==> src/rtl/multi_edge_sync_cnt.sv <==
// Multi-channel async level synchroniser with edge capture and pending-event counters.
// Optional per-channel deglitch filter enabled by defining EDGE_SYNC_DEGLITCH_EN.
module multi_edge_sync_cnt #(
  parameter int N_CH        = 4,
  parameter int SYNC_STAGES = 2,
  parameter int CNT_W       = 3,
  parameter int EDGE_MODE   = 0,
  parameter int GLITCH_CYC  = 3
) (
  input  logic                  clk,
  input  logic                  rst_n,
  input  logic [N_CH-1:0]       async_in,
  output logic [N_CH-1:0]       sync_level,
  output logic [N_CH-1:0]       out_valid,
  input  logic [N_CH-1:0]       out_ready,
  output logic [N_CH*CNT_W-1:0] out_count,
  output logic [N_CH-1:0]       overflow,
  input  logic [N_CH-1:0]       ovf_clr
);

  localparam logic [CNT_W-1:0] CMAX = '1;

  if (N_CH < 1 || SYNC_STAGES < 2 || GLITCH_CYC < 1 ||
      EDGE_MODE < 0 || EDGE_MODE > 2) begin : g_bad_cfg
    $error("multi_edge_sync_cnt: illegal parameter set");
  end

  logic [N_CH-1:0] stage_q [SYNC_STAGES];
  logic [N_CH-1:0] raw;

  always_ff @(posedge clk) begin
    if (!rst_n) begin
      for (int k = 0; k < SYNC_STAGES; k++)
        stage_q[k] <= '0;
    end else begin
      stage_q[0] <= async_in;
      for (int k = 1; k < SYNC_STAGES; k++)
        stage_q[k] <= stage_q[k-1];
    end
  end

  assign raw = stage_q[SYNC_STAGES-1];

`ifdef EDGE_SYNC_DEGLITCH_EN
  localparam int GW = $clog2(GLITCH_CYC + 1);
  localparam logic [GW-1:0] RUN_LAST = GW'(GLITCH_CYC - 1);

  logic [N_CH-1:0] filt_q;
  logic [GW-1:0]   run_q [N_CH];

  // Filtered level follows raw only after GLITCH_CYC consecutive differing cycles.
  always_ff @(posedge clk) begin
    if (!rst_n) begin
      filt_q <= '0;
      for (int i = 0; i < N_CH; i++)
        run_q[i] <= '0;
    end else begin
      for (int i = 0; i < N_CH; i++) begin
        if (raw[i] != filt_q[i]) begin
          if (run_q[i] == RUN_LAST) begin
            filt_q[i] <= raw[i];
            run_q[i]  <= '0;
          end else begin
            run_q[i] <= run_q[i] + 1'b1;
          end
        end else begin
          run_q[i] <= '0;
        end
      end
    end
  end

  assign sync_level = filt_q;
`else
  assign sync_level = raw;
`endif

  logic [N_CH-1:0] hist_q;
  logic [N_CH-1:0] rise;
  logic [N_CH-1:0] fall;
  logic [N_CH-1:0] evt;
  logic [N_CH-1:0] pop;

  always_ff @(posedge clk) begin
    if (!rst_n) hist_q <= '0;
    else        hist_q <= sync_level;
  end

  assign rise = sync_level & ~hist_q;
  assign fall = ~sync_level & hist_q;
  assign evt  = (EDGE_MODE == 0) ? rise :
                (EDGE_MODE == 1) ? fall : (rise | fall);

  logic [CNT_W-1:0] cnt_q [N_CH];
  logic [N_CH-1:0]  ovf_q;

  for (genvar i = 0; i < N_CH; i++) begin : g_ch
    assign out_valid[i]                  = |cnt_q[i];
    assign out_count[i*CNT_W +: CNT_W]   = cnt_q[i];
  end

  assign pop      = out_valid & out_ready;
  assign overflow = ovf_q;

  // Simultaneous event and pop cancel, so a full counter never overflows then.
  always_ff @(posedge clk) begin
    if (!rst_n) begin
      ovf_q <= '0;
      for (int i = 0; i < N_CH; i++)
        cnt_q[i] <= '0;
    end else begin
      for (int i = 0; i < N_CH; i++) begin
        case ({evt[i], pop[i]})
          2'b10: begin
            if (cnt_q[i] != CMAX)
              cnt_q[i] <= cnt_q[i] + 1'b1;
          end
          2'b01:   cnt_q[i] <= cnt_q[i] - 1'b1;
          default: cnt_q[i] <= cnt_q[i];
        endcase
        if (evt[i] && !pop[i] && cnt_q[i] == CMAX)
          ovf_q[i] <= 1'b1;
        else if (ovf_clr[i])
          ovf_q[i] <= 1'b0;
      end
    end
  end

endmodule
==> config.mk <==
export PLATFORM = asap7
export DESIGN_NAME = multi_edge_sync_cnt
export DESIGN_NICKNAME = d
export VERILOG_FILES = /design/src/rtl/multi_edge_sync_cnt.sv
export SDC_FILE = /design/constraint.sdc
export NUM_CORES = 1
export LEC_CHECK = 0
export BUFFER_PORTS_ARGS = -buffer_cell BUFx2_ASAP7_75t_R
export CORE_UTILIZATION = 51
export CORNER = BC
export CTS_BUF_LIST = BUFx4_ASAP7_75t_R BUFx8_ASAP7_75t_R
export DETAILED_ROUTE_END_ITERATION = 16
export PLACE_DENSITY = 0.82
export SLEW_MARGIN = 20
export SYNTH_ARGS = -nofsm -noshare
export SYNTH_HDL_FRONTEND = slang
export SYNTH_SLANG_ARGS = --single-unit
==> constraint.sdc <==
# times in ps, capacitances in fF
create_clock -name clk -period 130 [get_ports clk]
set_input_delay 6.5 -clock clk [delete_from_list [all_inputs] [get_ports clk]]
set_output_delay 6.5 -clock clk [all_outputs]
set_load 1 [all_outputs]
==> results of run 1 <==
-- power by group through the flow --
stage                     registers (mW)  logic [mW]  clock network, mW
final                              0.349       0.186              0.186
after floorplan                    0.356       0.112                  0
after CTS                          0.349       0.178              0.186
after global placement             0.362       0.147                  0
after global routing               0.350       0.193              0.196
after detailed placement           0.362       0.148                  0
-- how the worst max path moves through the flow --
stage,to,slack [ps],startpoint
6_report,out_valid[2],-15,cnt_q[2][2]$_SDFFCE_PN0P_
5_1_grt,out_valid[0],-18,cnt_q[0][1]$_SDFFCE_PN0P_
4_1_cts,out_valid[0],-14,cnt_q[0][2]$_SDFFCE_PN0P_
3_5_place_dp,cnt_q[0][0]$_SDFFCE_PN0P_,-16,cnt_q[0][1]$_SDFFCE_PN0P_
3_3_place_gp,cnt_q[2][0]$_SDFFCE_PN0P_,-14,cnt_q[2][1]$_SDFFCE_PN0P_
2_1_floorplan,cnt_q[0][0]$_SDFFCE_PN0P_,-18,cnt_q[0][1]$_SDFFCE_PN0P_
-- metrics by stage --
stage	cells	hold WS, ps	setup TNS (ps)
final	317	3.07	-115
after global routing	317	2.48	-198
after CTS	314	2.48	-109
after detailed placement	281	20.4	-81.9
after global placement	281	20.3	-69.3
after floorplan	183	8.65	-72.4
-- routing by layer --
| layer | wire, um | vias to the layer above |
|---|---|---|
| M1 | - | 751 |
| M3 | 205 | 77 |
| M5 | 18 | 0 |
| M6 | 0 | 0 |
| M4 | 30 | 28 |
| M2 | 132 | 896 |
| M7 | 0 | - |
-- flip-flops by register name (all words and copies together), names as in the netlist --
signal	cells
cnt_q	12
hist_q	4
overflow	4
stage_q	8
-- timing repair --
action	CTS	global route
endpoints found under the setup margin	23	30
pin swaps	11	16
hold buffers	17	0
gates resized for setup	24	8
setup buffers	13	3
endpoints found under the hold margin	8	0
-- cells by family (layout without fill, tap and decap cells) --
logic type,after synthesis,count (layout)
simple gates,60,60
compound gates,42,42
xor+xnor,4,4
flops,28,28
buf+inv,49,137
-- synthesized netlist by cell type --
library cell / n
AO32x1: 6
AO21x1: 10
OR5x1: 1
OR2x2: 3
XNOR2x2: 1
OR4x1: 2
OR3x2: 3
AND2x2: 22
INVx1: 27
OAI21x1: 4
XNOR2x1: 3
BUFx6f: 3
AOI22x1: 1
AND2x4: 3
DFFHQNx1: 28
AOI21x1: 4
OA21x2: 17
NOR2x1: 3
AND3x1: 9
NAND2x1: 6
BUFx2: 10
OR3x1: 8
INVx2: 6
INVx4: 3
-- area by class of cell --
class,count,area [um2],area share
clock buffers,4,0.481,0.0155
repair buffers,97,8.43,0.272
inverters,36,1.85,0.0598
multi-input cells,106,10.7,0.344
flip-flops and latches,28,8.22,0.265
well taps,46,1.34,0.0433
-- critical path, cell delays in order (launching register included) --
cell      delay (ps)
DFFHQNx1          50
INVx2              9
OR3x2             25
BUFx3             14
==> reports/qor.tcl, run 1 <==
set qor(status) {finished with violations}
set qor(violated_checks) {negative setup slack}
set qor(slew_headroom) 0.771
set qor(placedInstanceArea_um2) 27.1
set qor(grt_first_pass_wirelength_um) 644
set qor(design_area_um2) 31.0
set qor(postRouteWirelength_um) 387
set qor(power.density_mw_per_mm2) 23300
set qor(worst-slew-pin-transition_ps) 73.3
set qor(place_worst_setup_slack_ps) -15.9
set qor(start_kind) {flip-flop}
set qor(final.period_utilization) 1.12
set qor(largest_family_of_logic_cells_by_synthesized_area) {simple AND/OR/NAND/NOR gates}
set qor(synth_nets) 197
set qor(synthXorXnorAreaFrac) 0.0315
set qor(fin_crit_ps) 145
set qor(timing.critical_path.to_type) {primary output}
set qor(layout.nets) 286
set qor(grt.busiest_layer) {M3}
set qor(detail_route.first_pass.iterations) 4
set qor(worst-r2r-cell-count) 5
set qor(layout_commonest_cell) {BUFx3}
set qor(post-route-worst-setup-slack_ps) -15.0
set qor(clk_latency_ps) 41
set qor(swShare) 0.248
set qor(seq_power_share) 0.485
set qor(cts.reportedPaths.clkPinSlew_ps) 21
set qor(most-common-layout-cells) {BUFx3, BUFx2, INVx1, DFFHQNx1, AND2x2}
set qor(fraction_of_final_layout_cells_with_drive_strength_greater_than_1) 0.616
set qor(combinationalPowerShare) 0.258
set qor(grtUsageTotal) 0.0695
set qor(post_drt_via_cell_ratio) 5.53
set qor(internal_power_uw) 541
set qor(finalHoldViolations) 0
set qor(antenna_cells) 0
set qor(post_synth.cell_area_avg_um2) 0.119
set qor(ant_nets) 0
set qor(numPortBuffers) 37
set qor(setup_repair_after_global_routing_missed_its_margin) {yes}
set qor(tritoncts_clock_tree) {done}
set qor(cts-root-buf) {BUFx4}
set qor(cell_count_of_the_worst_hold_path) 5
set qor(path_class) {reg -> out}
set qor(regToRegEndpoint) {cnt_q[0][0]$_SDFFCE_PN0P_}
set qor(synthAdderAreaFrac) 0
set qor(die-area_um2) 72.7
set qor(cts_inserted_buffers) 3
set qor(floorplan.initialDensity) 0.540
set qor(placementRows) 23
set qor(layout.core_utilization) 0.770
set qor(synthesis.instances) 183
set qor(first_global_vias) 1679
set qor(max_cap_viol_count) 0
set qor(final_total_power_uw) 720
set qor(synth_top_area_share) 0.376
set qor(complex_gate_fraction_of_the_synthesized_area) 0.202
set qor(placeableCoreArea_um2) 40.2
set qor(max_freq_mhz) 6900
set qor(hold_path_end) {overflow[1]$_SDFFE_PN0P_}
set qor(class_of_the_worst_hold_path) {in -> reg}
set qor(vias) 1752
set qor(grt_start_max_net_pins) 29
set qor(holdCritStartpoint) {ovf_clr[1]}
set qor(yosys-top-cells-area) {DFFHQNx1, AND2x2, OA21x2}
set qor(cts_buffer_depth) 2
set qor(dp_hpwl_um) 271
set qor(post_synth_and_or_nand_nor_area_fraction) 0.254
set qor(netlist_area_um2) 21.7
set qor(grt-ovfl-total) 0
set qor(gp_routability_congestion) 0.499
set qor(synth_seq_cells) 28
set qor(p_clk_frac) 0.258
set qor(synth.largest_area_cell) {DFFHQNx1}
set qor(cp_data_required_time_ps) 124
set qor(final-max-slew-violation-count) 0
set qor(final_setup_violation_count) 17
set qor(routed_wire_length_per_instance_um) 1.22
set qor(skew_ps) 1.85
set qor(m2_track_demand_over_resource_in_global_routing) 0.130
set qor(max-vdd-ir-drop_mv) 9.70
set qor(post_synth_num_cell_types) 24
set qor(synth-seq-area-share) 0.376
set qor(fillerInstances) 196
set qor(critPathArrivalTime_ps) 139
set qor(leakagePower_nw) 24.4
set qor(clock_sinks) 28
set qor(syn_to_final_growth_pct) 42.6
set qor(drtIter0Drc) 28
set qor(yosysWarningCount) 1
set qor(io_pins) 38
set qor(critical_path_peak_fanout) 4
set qor(die_height_um) 8.53
set qor(timing.reg2reg.setup_slack_ps) -12
set qor(groute.layer.m4.usage) 0.0248
set qor(route.detailed.drc) 0
set qor(worstReg2RegStart) {cnt_q[0][2]$_SDFFCE_PN0P_}
set qor(globalRoutem3Util) 0.157
set qor(htreeDepth) 1
set qor(total_switching_power_uw) 179
set qor(dieWidth_um) 8.53
(Power assumes the default switching activity.)
==> run 2, diff against run 1 <==
- CORE_MARGIN: not set -> 2
- CORE_UTILIZATION: 51 -> 30
- PLACE_DENSITY: 0.82 -> 0.55
==> reports/qor.tcl, run 2 (synthesis results as in run 1) <==
set qor(p_clk_frac) 0.222 ;# -0.036
set qor(postRouteWirelength_um) 444 ;# +15%
set qor(worstReg2RegStart) {cnt_q[0][1]$_SDFFCE_PN0P_}
set qor(seq_power_share) 0.508 ;# +0.023
set qor(clk_latency_ps) 41 ;# about the same
set qor(swShare) 0.264 ;# +0.0156
set qor(post_drt_via_cell_ratio) 5.11 ;# -7.5%
set qor(finalHoldViolations) 0 ;# unchanged
set qor(cts-root-buf) {BUFx4}
set qor(series_of_cell_instances_along_the_critical_path) {INVx2 -> OR3x2 -> BUFx3}
set qor(grtUsageTotal) 0.0351 ;# -0.0344
set qor(dp_hpwl_um) 314 ;# +16%
set qor(placeableCoreArea_um2) 68.2 ;# +70%
set qor(skew_ps) 0.716 ;# -1.13 ps
set qor(slew_headroom) 0.762 ;# -0.00891
set qor(holdCritStartpoint) {ovf_clr[1]}
set qor(io_pins) 38 ;# unchanged
set qor(grt-ovfl-total) 0 ;# unchanged
set qor(max_freq_mhz) 6950 ;# +0.83%
set qor(timing.critical_path.to_type) {primary output}
set qor(path_class) {reg -> out}
set qor(critPathMaxStageDelay_ps) 47 ;# -2 ps
set qor(routed_wire_length_per_instance_um) 1.35 ;# +11%
set qor(drtIter0Drc) 36 ;# +29%
set qor(max_cap_viol_count) 0 ;# unchanged
set qor(antenna_cells) 0 ;# unchanged
set qor(cts_buffer_depth) 2 ;# unchanged
set qor(internal_power_uw) 508 ;# -6.3%
set qor(leakagePower_nw) 25.0 ;# +2.5%
set qor(dieWidth_um) 12.5 ;# +47%
set qor(die_height_um) 12.5 ;# +47%
set qor(fin_cells) 328 ;# +3.5%
set qor(ant_nets) 0 ;# unchanged
set qor(grt_first_pass_wirelength_um) 711 ;# +10%
set qor(routed-wl-m3_um) 202 ;# -1.5%
set qor(most-common-layout-cells) {BUFx2, BUFx3, INVx1, AND2x2, DFFHQNx1}
set qor(dr_wl_m4_um) 43 ;# +43%
set qor(vias) 1677 ;# -4.3%
set qor(detail_route.first_pass.iterations) 2 ;# -2
set qor(syn_to_final_growth_pct) 45.3
set qor(first_global_vias) 1670 ;# -0.54%
set qor(fillerInstances) 387 ;# +97%
set qor(floorplan.initialDensity) 0.318 ;# -0.221
set qor(crit_slowest_cell) {DFFHQNx1}
set qor(fraction_of_final_layout_cells_with_drive_strength_greater_than_1) 0.646 ;# +0.0293
set qor(tritoncts_clock_tree) {done}
set qor(combinationalPowerShare) 0.271 ;# +0.013
set qor(cp_data_required_time_ps) 124 ;# about the same
set qor(final.period_utilization) 1.11 ;# -0.00918
set qor(path_delay_family) {flip-flops}
set qor(post-place-cells) 292 ;# +3.9%
set qor(combined_area_of_the_multi_input_logic_cells_um2) 10.9 ;# +2.1%
set qor(grt_start_max_net_pins) 29 ;# unchanged
set qor(cts_inserted_buffers) 3 ;# unchanged
set qor(die-area_um2) 156 ;# +120%
set qor(largest_registers) {cnt_q: 12 flops, stage_q: 8 flops}
set qor(critPathLaunch) {cnt_q[0][2]$_SDFFCE_PN0P_}
set qor(clock_sinks) 28 ;# unchanged
set qor(layout.nets) 284 ;# -0.70%
set qor(sequential_cell_area_um2) 8.27 ;# +0.53%
set qor(violated_checks) {negative setup slack}
set qor(max-vdd-ir-drop_mv) 4.98 ;# -49%
set qor(total_switching_power_uw) 182 ;# +1.7%
set qor(fin_crit_ps) 144 ;# -1.19 ps
set qor(route.detailed.drc) 0 ;# unchanged
set qor(power.density_mw_per_mm2) 21800 ;# -6.0%
set qor(class_of_the_worst_hold_path) {in -> reg}
set qor(numPortBuffers) 37 ;# unchanged
set qor(post-route-worst-setup-slack_ps) -13.8 ;# +1.19 ps
set qor(layout_commonest_cell) {BUFx2}
set qor(final-max-slew-violation-count) 0 ;# unchanged
set qor(status) {finished with violations}
set qor(cts.reportedPaths.clkPinSlew_ps) 21 ;# about the same
set qor(setup_repair_after_global_routing_missed_its_margin) {yes}
set qor(place_worst_setup_slack_ps) -18.6 ;# -2.70 ps
set qor(registers.top_by_ff_count) {cnt_q}
set qor(worst-slew-pin-transition_ps) 76.2 ;# +2.85 ps
set qor(placementRows) 30 ;# +30%
set qor(largest_register_ff_count) 12 ;# unchanged
set qor(detail_route.wirelength.m2_um) 182 ;# +38%
set qor(start_kind) {flip-flop}
set qor(critPathBufInv) 2 ;# unchanged
set qor(final_setup_violation_count) 16 ;# -1
set qor(critical_path_peak_fanout) 3 ;# -1
set qor(gp_routability_congestion) 0.515 ;# +3.1%
set qor(htreeDepth) 1 ;# unchanged
set qor(critPathArrivalTime_ps) 137 ;# about the same
## run 2: path summary, 6_finish.rpt
path	endpoint	slack (ps)	cells past startpoint
worst max-delay path	out_valid[0]	-14	3
worst min-delay path	overflow[1]$_SDFFE_PN0P_	2	5
worst max register to register	cnt_q[0][0]$_SDFFCE_PN0P_	-10	5
worst min register to register	stage_q[0][6]$_SDFF_PN0_	42	2
## run 2: power by group through the flow
stage / Combinational, mW / Sequential [mW] / Clock, mW
2_1_floorplan: 0.112 / 0.356 / 0
3_3_place_gp: 0.146 / 0.363 / 0
3_5_place_dp: 0.146 / 0.363 / 0
4_1_cts: 0.184 / 0.350 / 0.161
5_1_grt: 0.195 / 0.351 / 0.168
6_report: 0.187 / 0.350 / 0.153
## run 2: cell type report
cell class                      count  share of cell area
Tap cell                           60              0.0554
Clock buffer                        3             0.00970
Multi-Input combinational cell    106               0.345
Timing Repair Buffer               95               0.270
Inverter                           36              0.0582
Sequential cell                    28               0.262
## run 2: per-stage QoR
step | hold WS [ps] | power [mW] | setup TNS (ps) | area (um2) | utilization
after floorplan | 8.65 | 0.468 | -72.4 | 21.7 | -
after global placement | 20.2 | 0.509 | -97.8 | 27.3 | 0.400
after detailed placement | 20.4 | 0.509 | -103 | 27.3 | 0.400
after CTS | 0.817 | 0.694 | -110 | 30.9 | 0.452
after global routing | 1.35 | 0.715 | -197 | 31.6 | 0.463
final | 1.97 | 0.690 | -101 | 31.6 | 0.463
## run 2: tightest hold or removal path: stages
cell and delay (ps):
BUFx2 10, BUFx2 11, INVx1 4, AO32x1 12, AND2x2 13
## run 2: what timing repair did
item | 4_1_cts | 5_1_grt
setup endpoints to repair | 24 | 28
pin swaps | 11 | 9
gates cloned | 0 | 0
setup buffers | 13 | 5
resized for setup | 36 | 10
hold buffers | 17 | 0
endpoints found under the hold margin | 8 | 0
## run 2: per-layer routing
| metal | global-route usage | vias to the layer above | part of all wire |
|---|---|---|---|
| M7 | 0 | - | 0 |
| M6 | 0 | 0 | 0 |
| M5 | 0.0109 | 0 | 0.036 |
| M4 | 0.0161 | 19 | 0.097 |
| M3 | 0.0703 | 53 | 0.45 |
| M2 | 0.0733 | 859 | 0.41 |
| M1 | - | 746 | - |
==> run 3, diff against run 2 <==
--- a/config.mk
+++ b/config.mk
@@ -8,9 +8,9 @@
 export BUFFER_PORTS_ARGS = -buffer_cell BUFx2_ASAP7_75t_R
 export CORE_MARGIN = 2
-export CORE_UTILIZATION = 30
+export CORE_UTILIZATION = 45
 export CORNER = BC
 export CTS_BUF_LIST = BUFx4_ASAP7_75t_R BUFx8_ASAP7_75t_R
 export DETAILED_ROUTE_END_ITERATION = 16
-export PLACE_DENSITY = 0.55
+export PLACE_DENSITY = 0.74
 export SLEW_MARGIN = 20
 export SYNTH_ARGS = -nofsm -noshare
==> constraint.sdc (replaced) <==
# times in ps, capacitances in fF
create_clock -name clk -period 130 [get_ports clk]
set_input_delay 6.5 -clock clk [delete_from_list [all_inputs] [get_ports clk]]
set_output_delay 6.5 -clock clk [all_outputs]
set_load 0.5 [all_outputs]
==> reports/qor.tcl, run 3 (synthesis results as in run 1) <==
set qor(status) {finished with violations}
set qor(violated_checks) {negative setup slack}
set qor(worstReg2RegStart) {cnt_q[0][1]$_SDFFCE_PN0P_}
set qor(io_pins) 38 ;# unchanged
set qor(final.period_utilization) 1.12 ;# +0.00904
set qor(max_freq_mhz) 6900 ;# -0.81%
set qor(leakagePower_nw) 25.2 ;# +0.69%
set qor(path_delay_family) {flip-flops}
set qor(total_switching_power_uw) 178 ;# -2.0%
set qor(most-common-layout-cells) {BUFx3, BUFx2, DFFHQNx1, INVx1, AND2x2}
set qor(critPathLaunch) {cnt_q[0][0]$_SDFFCE_PN0P_}
set qor(vias) 1711 ;# +2.0%
set qor(fraction_of_final_layout_cells_with_drive_strength_greater_than_1) 0.620 ;# -0.0256
set qor(placeableCoreArea_um2) 46.3 ;# -32%
set qor(die-area_um2) 120 ;# -23%
set qor(worst-r2r-cell-count) 5 ;# unchanged
set qor(post_drt_via_cell_ratio) 5.33 ;# +4.3%
set qor(fillerInstances) 263 ;# -32%
set qor(power.density_mw_per_mm2) 21800 ;# about the same
set qor(cts.reportedPaths.clkPinSlew_ps) 22 ;# about the same
set qor(critPathArrivalTime_ps) 138 ;# about the same
set qor(series_of_cell_instances_along_the_critical_path) {INVx4 -> OR3x2 -> BUFx3}
set qor(largest_registers) {cnt_q: 12 flops, stage_q: 8 flops}
set qor(timing.critical_path.to_type) {primary output}
set qor(path_class) {reg -> out}
set qor(swShare) 0.261 ;# -0.00329
set qor(cts_inserted_buffers) 3 ;# unchanged
set qor(max_cap_viol_count) 0 ;# unchanged
set qor(crit_slowest_cell) {DFFHQNx1}
set qor(cts_buffer_depth) 2 ;# unchanged
set qor(fin_cells) 321 ;# -2.1%
set qor(layout.core_utilization) 0.677 ;# +0.214
set qor(setup_repair_after_global_routing_missed_its_margin) {yes}
set qor(layout.nets) 287 ;# +1.1%
set qor(skew_ps) 2.30 ;# +1.58 ps
set qor(gp_routability_congestion) 0.539 ;# +4.8%
set qor(post-place-cells) 286 ;# -2.1%
set qor(class_of_the_worst_hold_path) {in -> reg}
set qor(routed_wire_length_per_instance_um) 1.35 ;# -0.12%
set qor(grtUsageTotal) 0.0440 ;# +0.00889
set qor(grt_first_pass_wirelength_um) 714 ;# +0.42%
set qor(detail_route.wirelength.m2_um) 171 ;# -6.0%
set qor(grt_start_max_net_pins) 29 ;# unchanged
set qor(hold_path_end) {overflow[0]$_SDFFE_PN0P_}
set qor(post-route-worst-setup-slack_ps) -15.0 ;# -1.17 ps
set qor(start_kind) {flip-flop}
set qor(combinationalPowerShare) 0.267 ;# -0.004
set qor(detail_route.first_pass.iterations) 2 ;# unchanged
set qor(cell_count_of_the_worst_hold_path) 5 ;# unchanged
set qor(floorplan.initialDensity) 0.469 ;# +0.151
set qor(slew_headroom) 0.756 ;# -0.00581
set qor(final-max-slew-violation-count) 0 ;# unchanged
set qor(numPortBuffers) 37 ;# unchanged
set qor(regToRegEndpoint) {cnt_q[0][0]$_SDFFCE_PN0P_}
set qor(critPathMaxStageDelay_ps) 51 ;# +4 ps
set qor(worst-slew-pin-transition_ps) 78.0 ;# +1.86 ps
set qor(p_clk_frac) 0.223 ;# about the same
set qor(cp_data_required_time_ps) 124 ;# about the same
set qor(internal_power_uw) 506 ;# -0.35%
set qor(clk_latency_ps) 41 ;# about the same
set qor(clock_sinks) 28 ;# unchanged
set qor(tritoncts_clock_tree) {done}
set qor(place_worst_setup_slack_ps) -15.6 ;# +3.02 ps
set qor(placementRows) 25 ;# -17%
set qor(routed-wl-m3_um) 223 ;# +10%
set qor(max-vdd-ir-drop_mv) 5.63 ;# +13%
set qor(cts-root-buf) {BUFx4}
set qor(syn_to_final_growth_pct) 44.2
set qor(route.detailed.drc) 0 ;# unchanged
set qor(drtIter0Drc) 45 ;# +25%
set qor(fin_crit_ps) 145 ;# +1.17 ps
set qor(final_setup_violation_count) 16 ;# unchanged
set qor(timing.reg2reg.setup_slack_ps) -12 ;# -2 ps
set qor(grt-ovfl-total) 0 ;# unchanged
set qor(die_height_um) 10.9 ;# -12%
set qor(seq_power_share) 0.511 ;# +0.003
set qor(dr_wl_m4_um) 24 ;# -44%
set qor(finalHoldViolations) 0 ;# unchanged
set qor(critical_path_peak_fanout) 3 ;# unchanged
set qor(layout_commonest_cell) {BUFx3}
set qor(critPathBufInv) 2 ;# unchanged
set qor(antenna_cells) 0 ;# unchanged
set qor(first_global_vias) 1689 ;# +1.1%
set qor(registers.top_by_ff_count) {cnt_q}
set qor(final_total_power_uw) 684 ;# -0.80%
set qor(htreeDepth) 1 ;# unchanged
set qor(postRouteWirelength_um) 434 ;# -2.3%
set qor(holdCritStartpoint) {ovf_clr[0]}
set qor(dp_hpwl_um) 319 ;# +1.7%
set qor(ant_nets) 0 ;# unchanged
set qor(dieWidth_um) 10.9 ;# -12%
set qor(largest_register_ff_count) 12 ;# unchanged
## run 3: changes by cell type in the layout (fill, tap and decap cells not counted)
cell | before | now
NOR2x2 | 3 | 2
OR3x2 | 6 | 5
INVx1 | 24 | 25
DFFHQNx1 | 21 | 26
OR3x1 | 5 | 6
BUFx6f | 14 | 13
DFFHQNx2 | 7 | 2
INVx2 | 9 | 8
NOR2x1 | 0 | 1
BUFx3 | 40 | 44
## run 3: worst max-delay path by stage
stage / endpoint / slack (ps) / depth (start not counted)
finish: out_valid[0] / -15 / 3
global route: out_valid[0] / -18 / 3
floorplan: cnt_q[0][0]$_SDFFCE_PN0P_ / -15 / 6
CTS: out_valid[0] / -14 / 3
global placement: cnt_q[2][0]$_SDFFCE_PN0P_ / -14 / 5
detailed placement: cnt_q[0][0]$_SDFFCE_PN0P_ / -16 / 5
## run 3: power by group through the flow
stage	clock network, mW	registers [mW]	logic, mW
after floorplan	0	0.356	0.110
after global placement	0	0.362	0.143
after detailed placement	0	0.362	0.144
after CTS	0.157	0.349	0.176
after global routing	0.164	0.350	0.191
final	0.152	0.349	0.183
## run 3: layout make-up
type,instances,area [um2],area share
multi-input combinational,106,10.8,0.345
timing repair buffer,98,8.73,0.279
tap,50,1.46,0.0466
inverter,36,1.82,0.0582
sequential,28,8.19,0.262
clock buffer,3,0.306,0.00978
## run 3: timing repair
action | 4_1_cts | 5_1_grt
setup endpoints to repair | 20 | 26
endpoints found under the hold margin | 8 | 0
hold buffers | 17 | 0
gates resized for setup | 24 | 12
setup buffers | 11 | 4
pin swaps | 7 | 9
## run 3: per-stage QoR
step	instance area [um2]	hold WS [ps]	setup TNS, ps
after floorplan	21.7	8.65	-65.2
after global routing	31.3	1.62	-174
after CTS	30.5	1.42	-97.0
after detailed placement	27.4	20.4	-75.8
after global placement	27.4	20.2	-70.0
final	31.3	1.10	-104
## run 3: metal layers
metal	track usage	vias to the layer above	share of wire
M1	-	753	-
M2	0.0852	871	0.39
M3	0.0961	60	0.51
M4	0.0182	27	0.055
M5	0.0119	0	0.035
M6	0	0	0
M7	0	-	0
## run 3: worst min-delay path, stage by stage
cell	delay, ps
BUFx2	10
BUFx2	11
INVx1	4
AO32x1	12
AND2x2	13
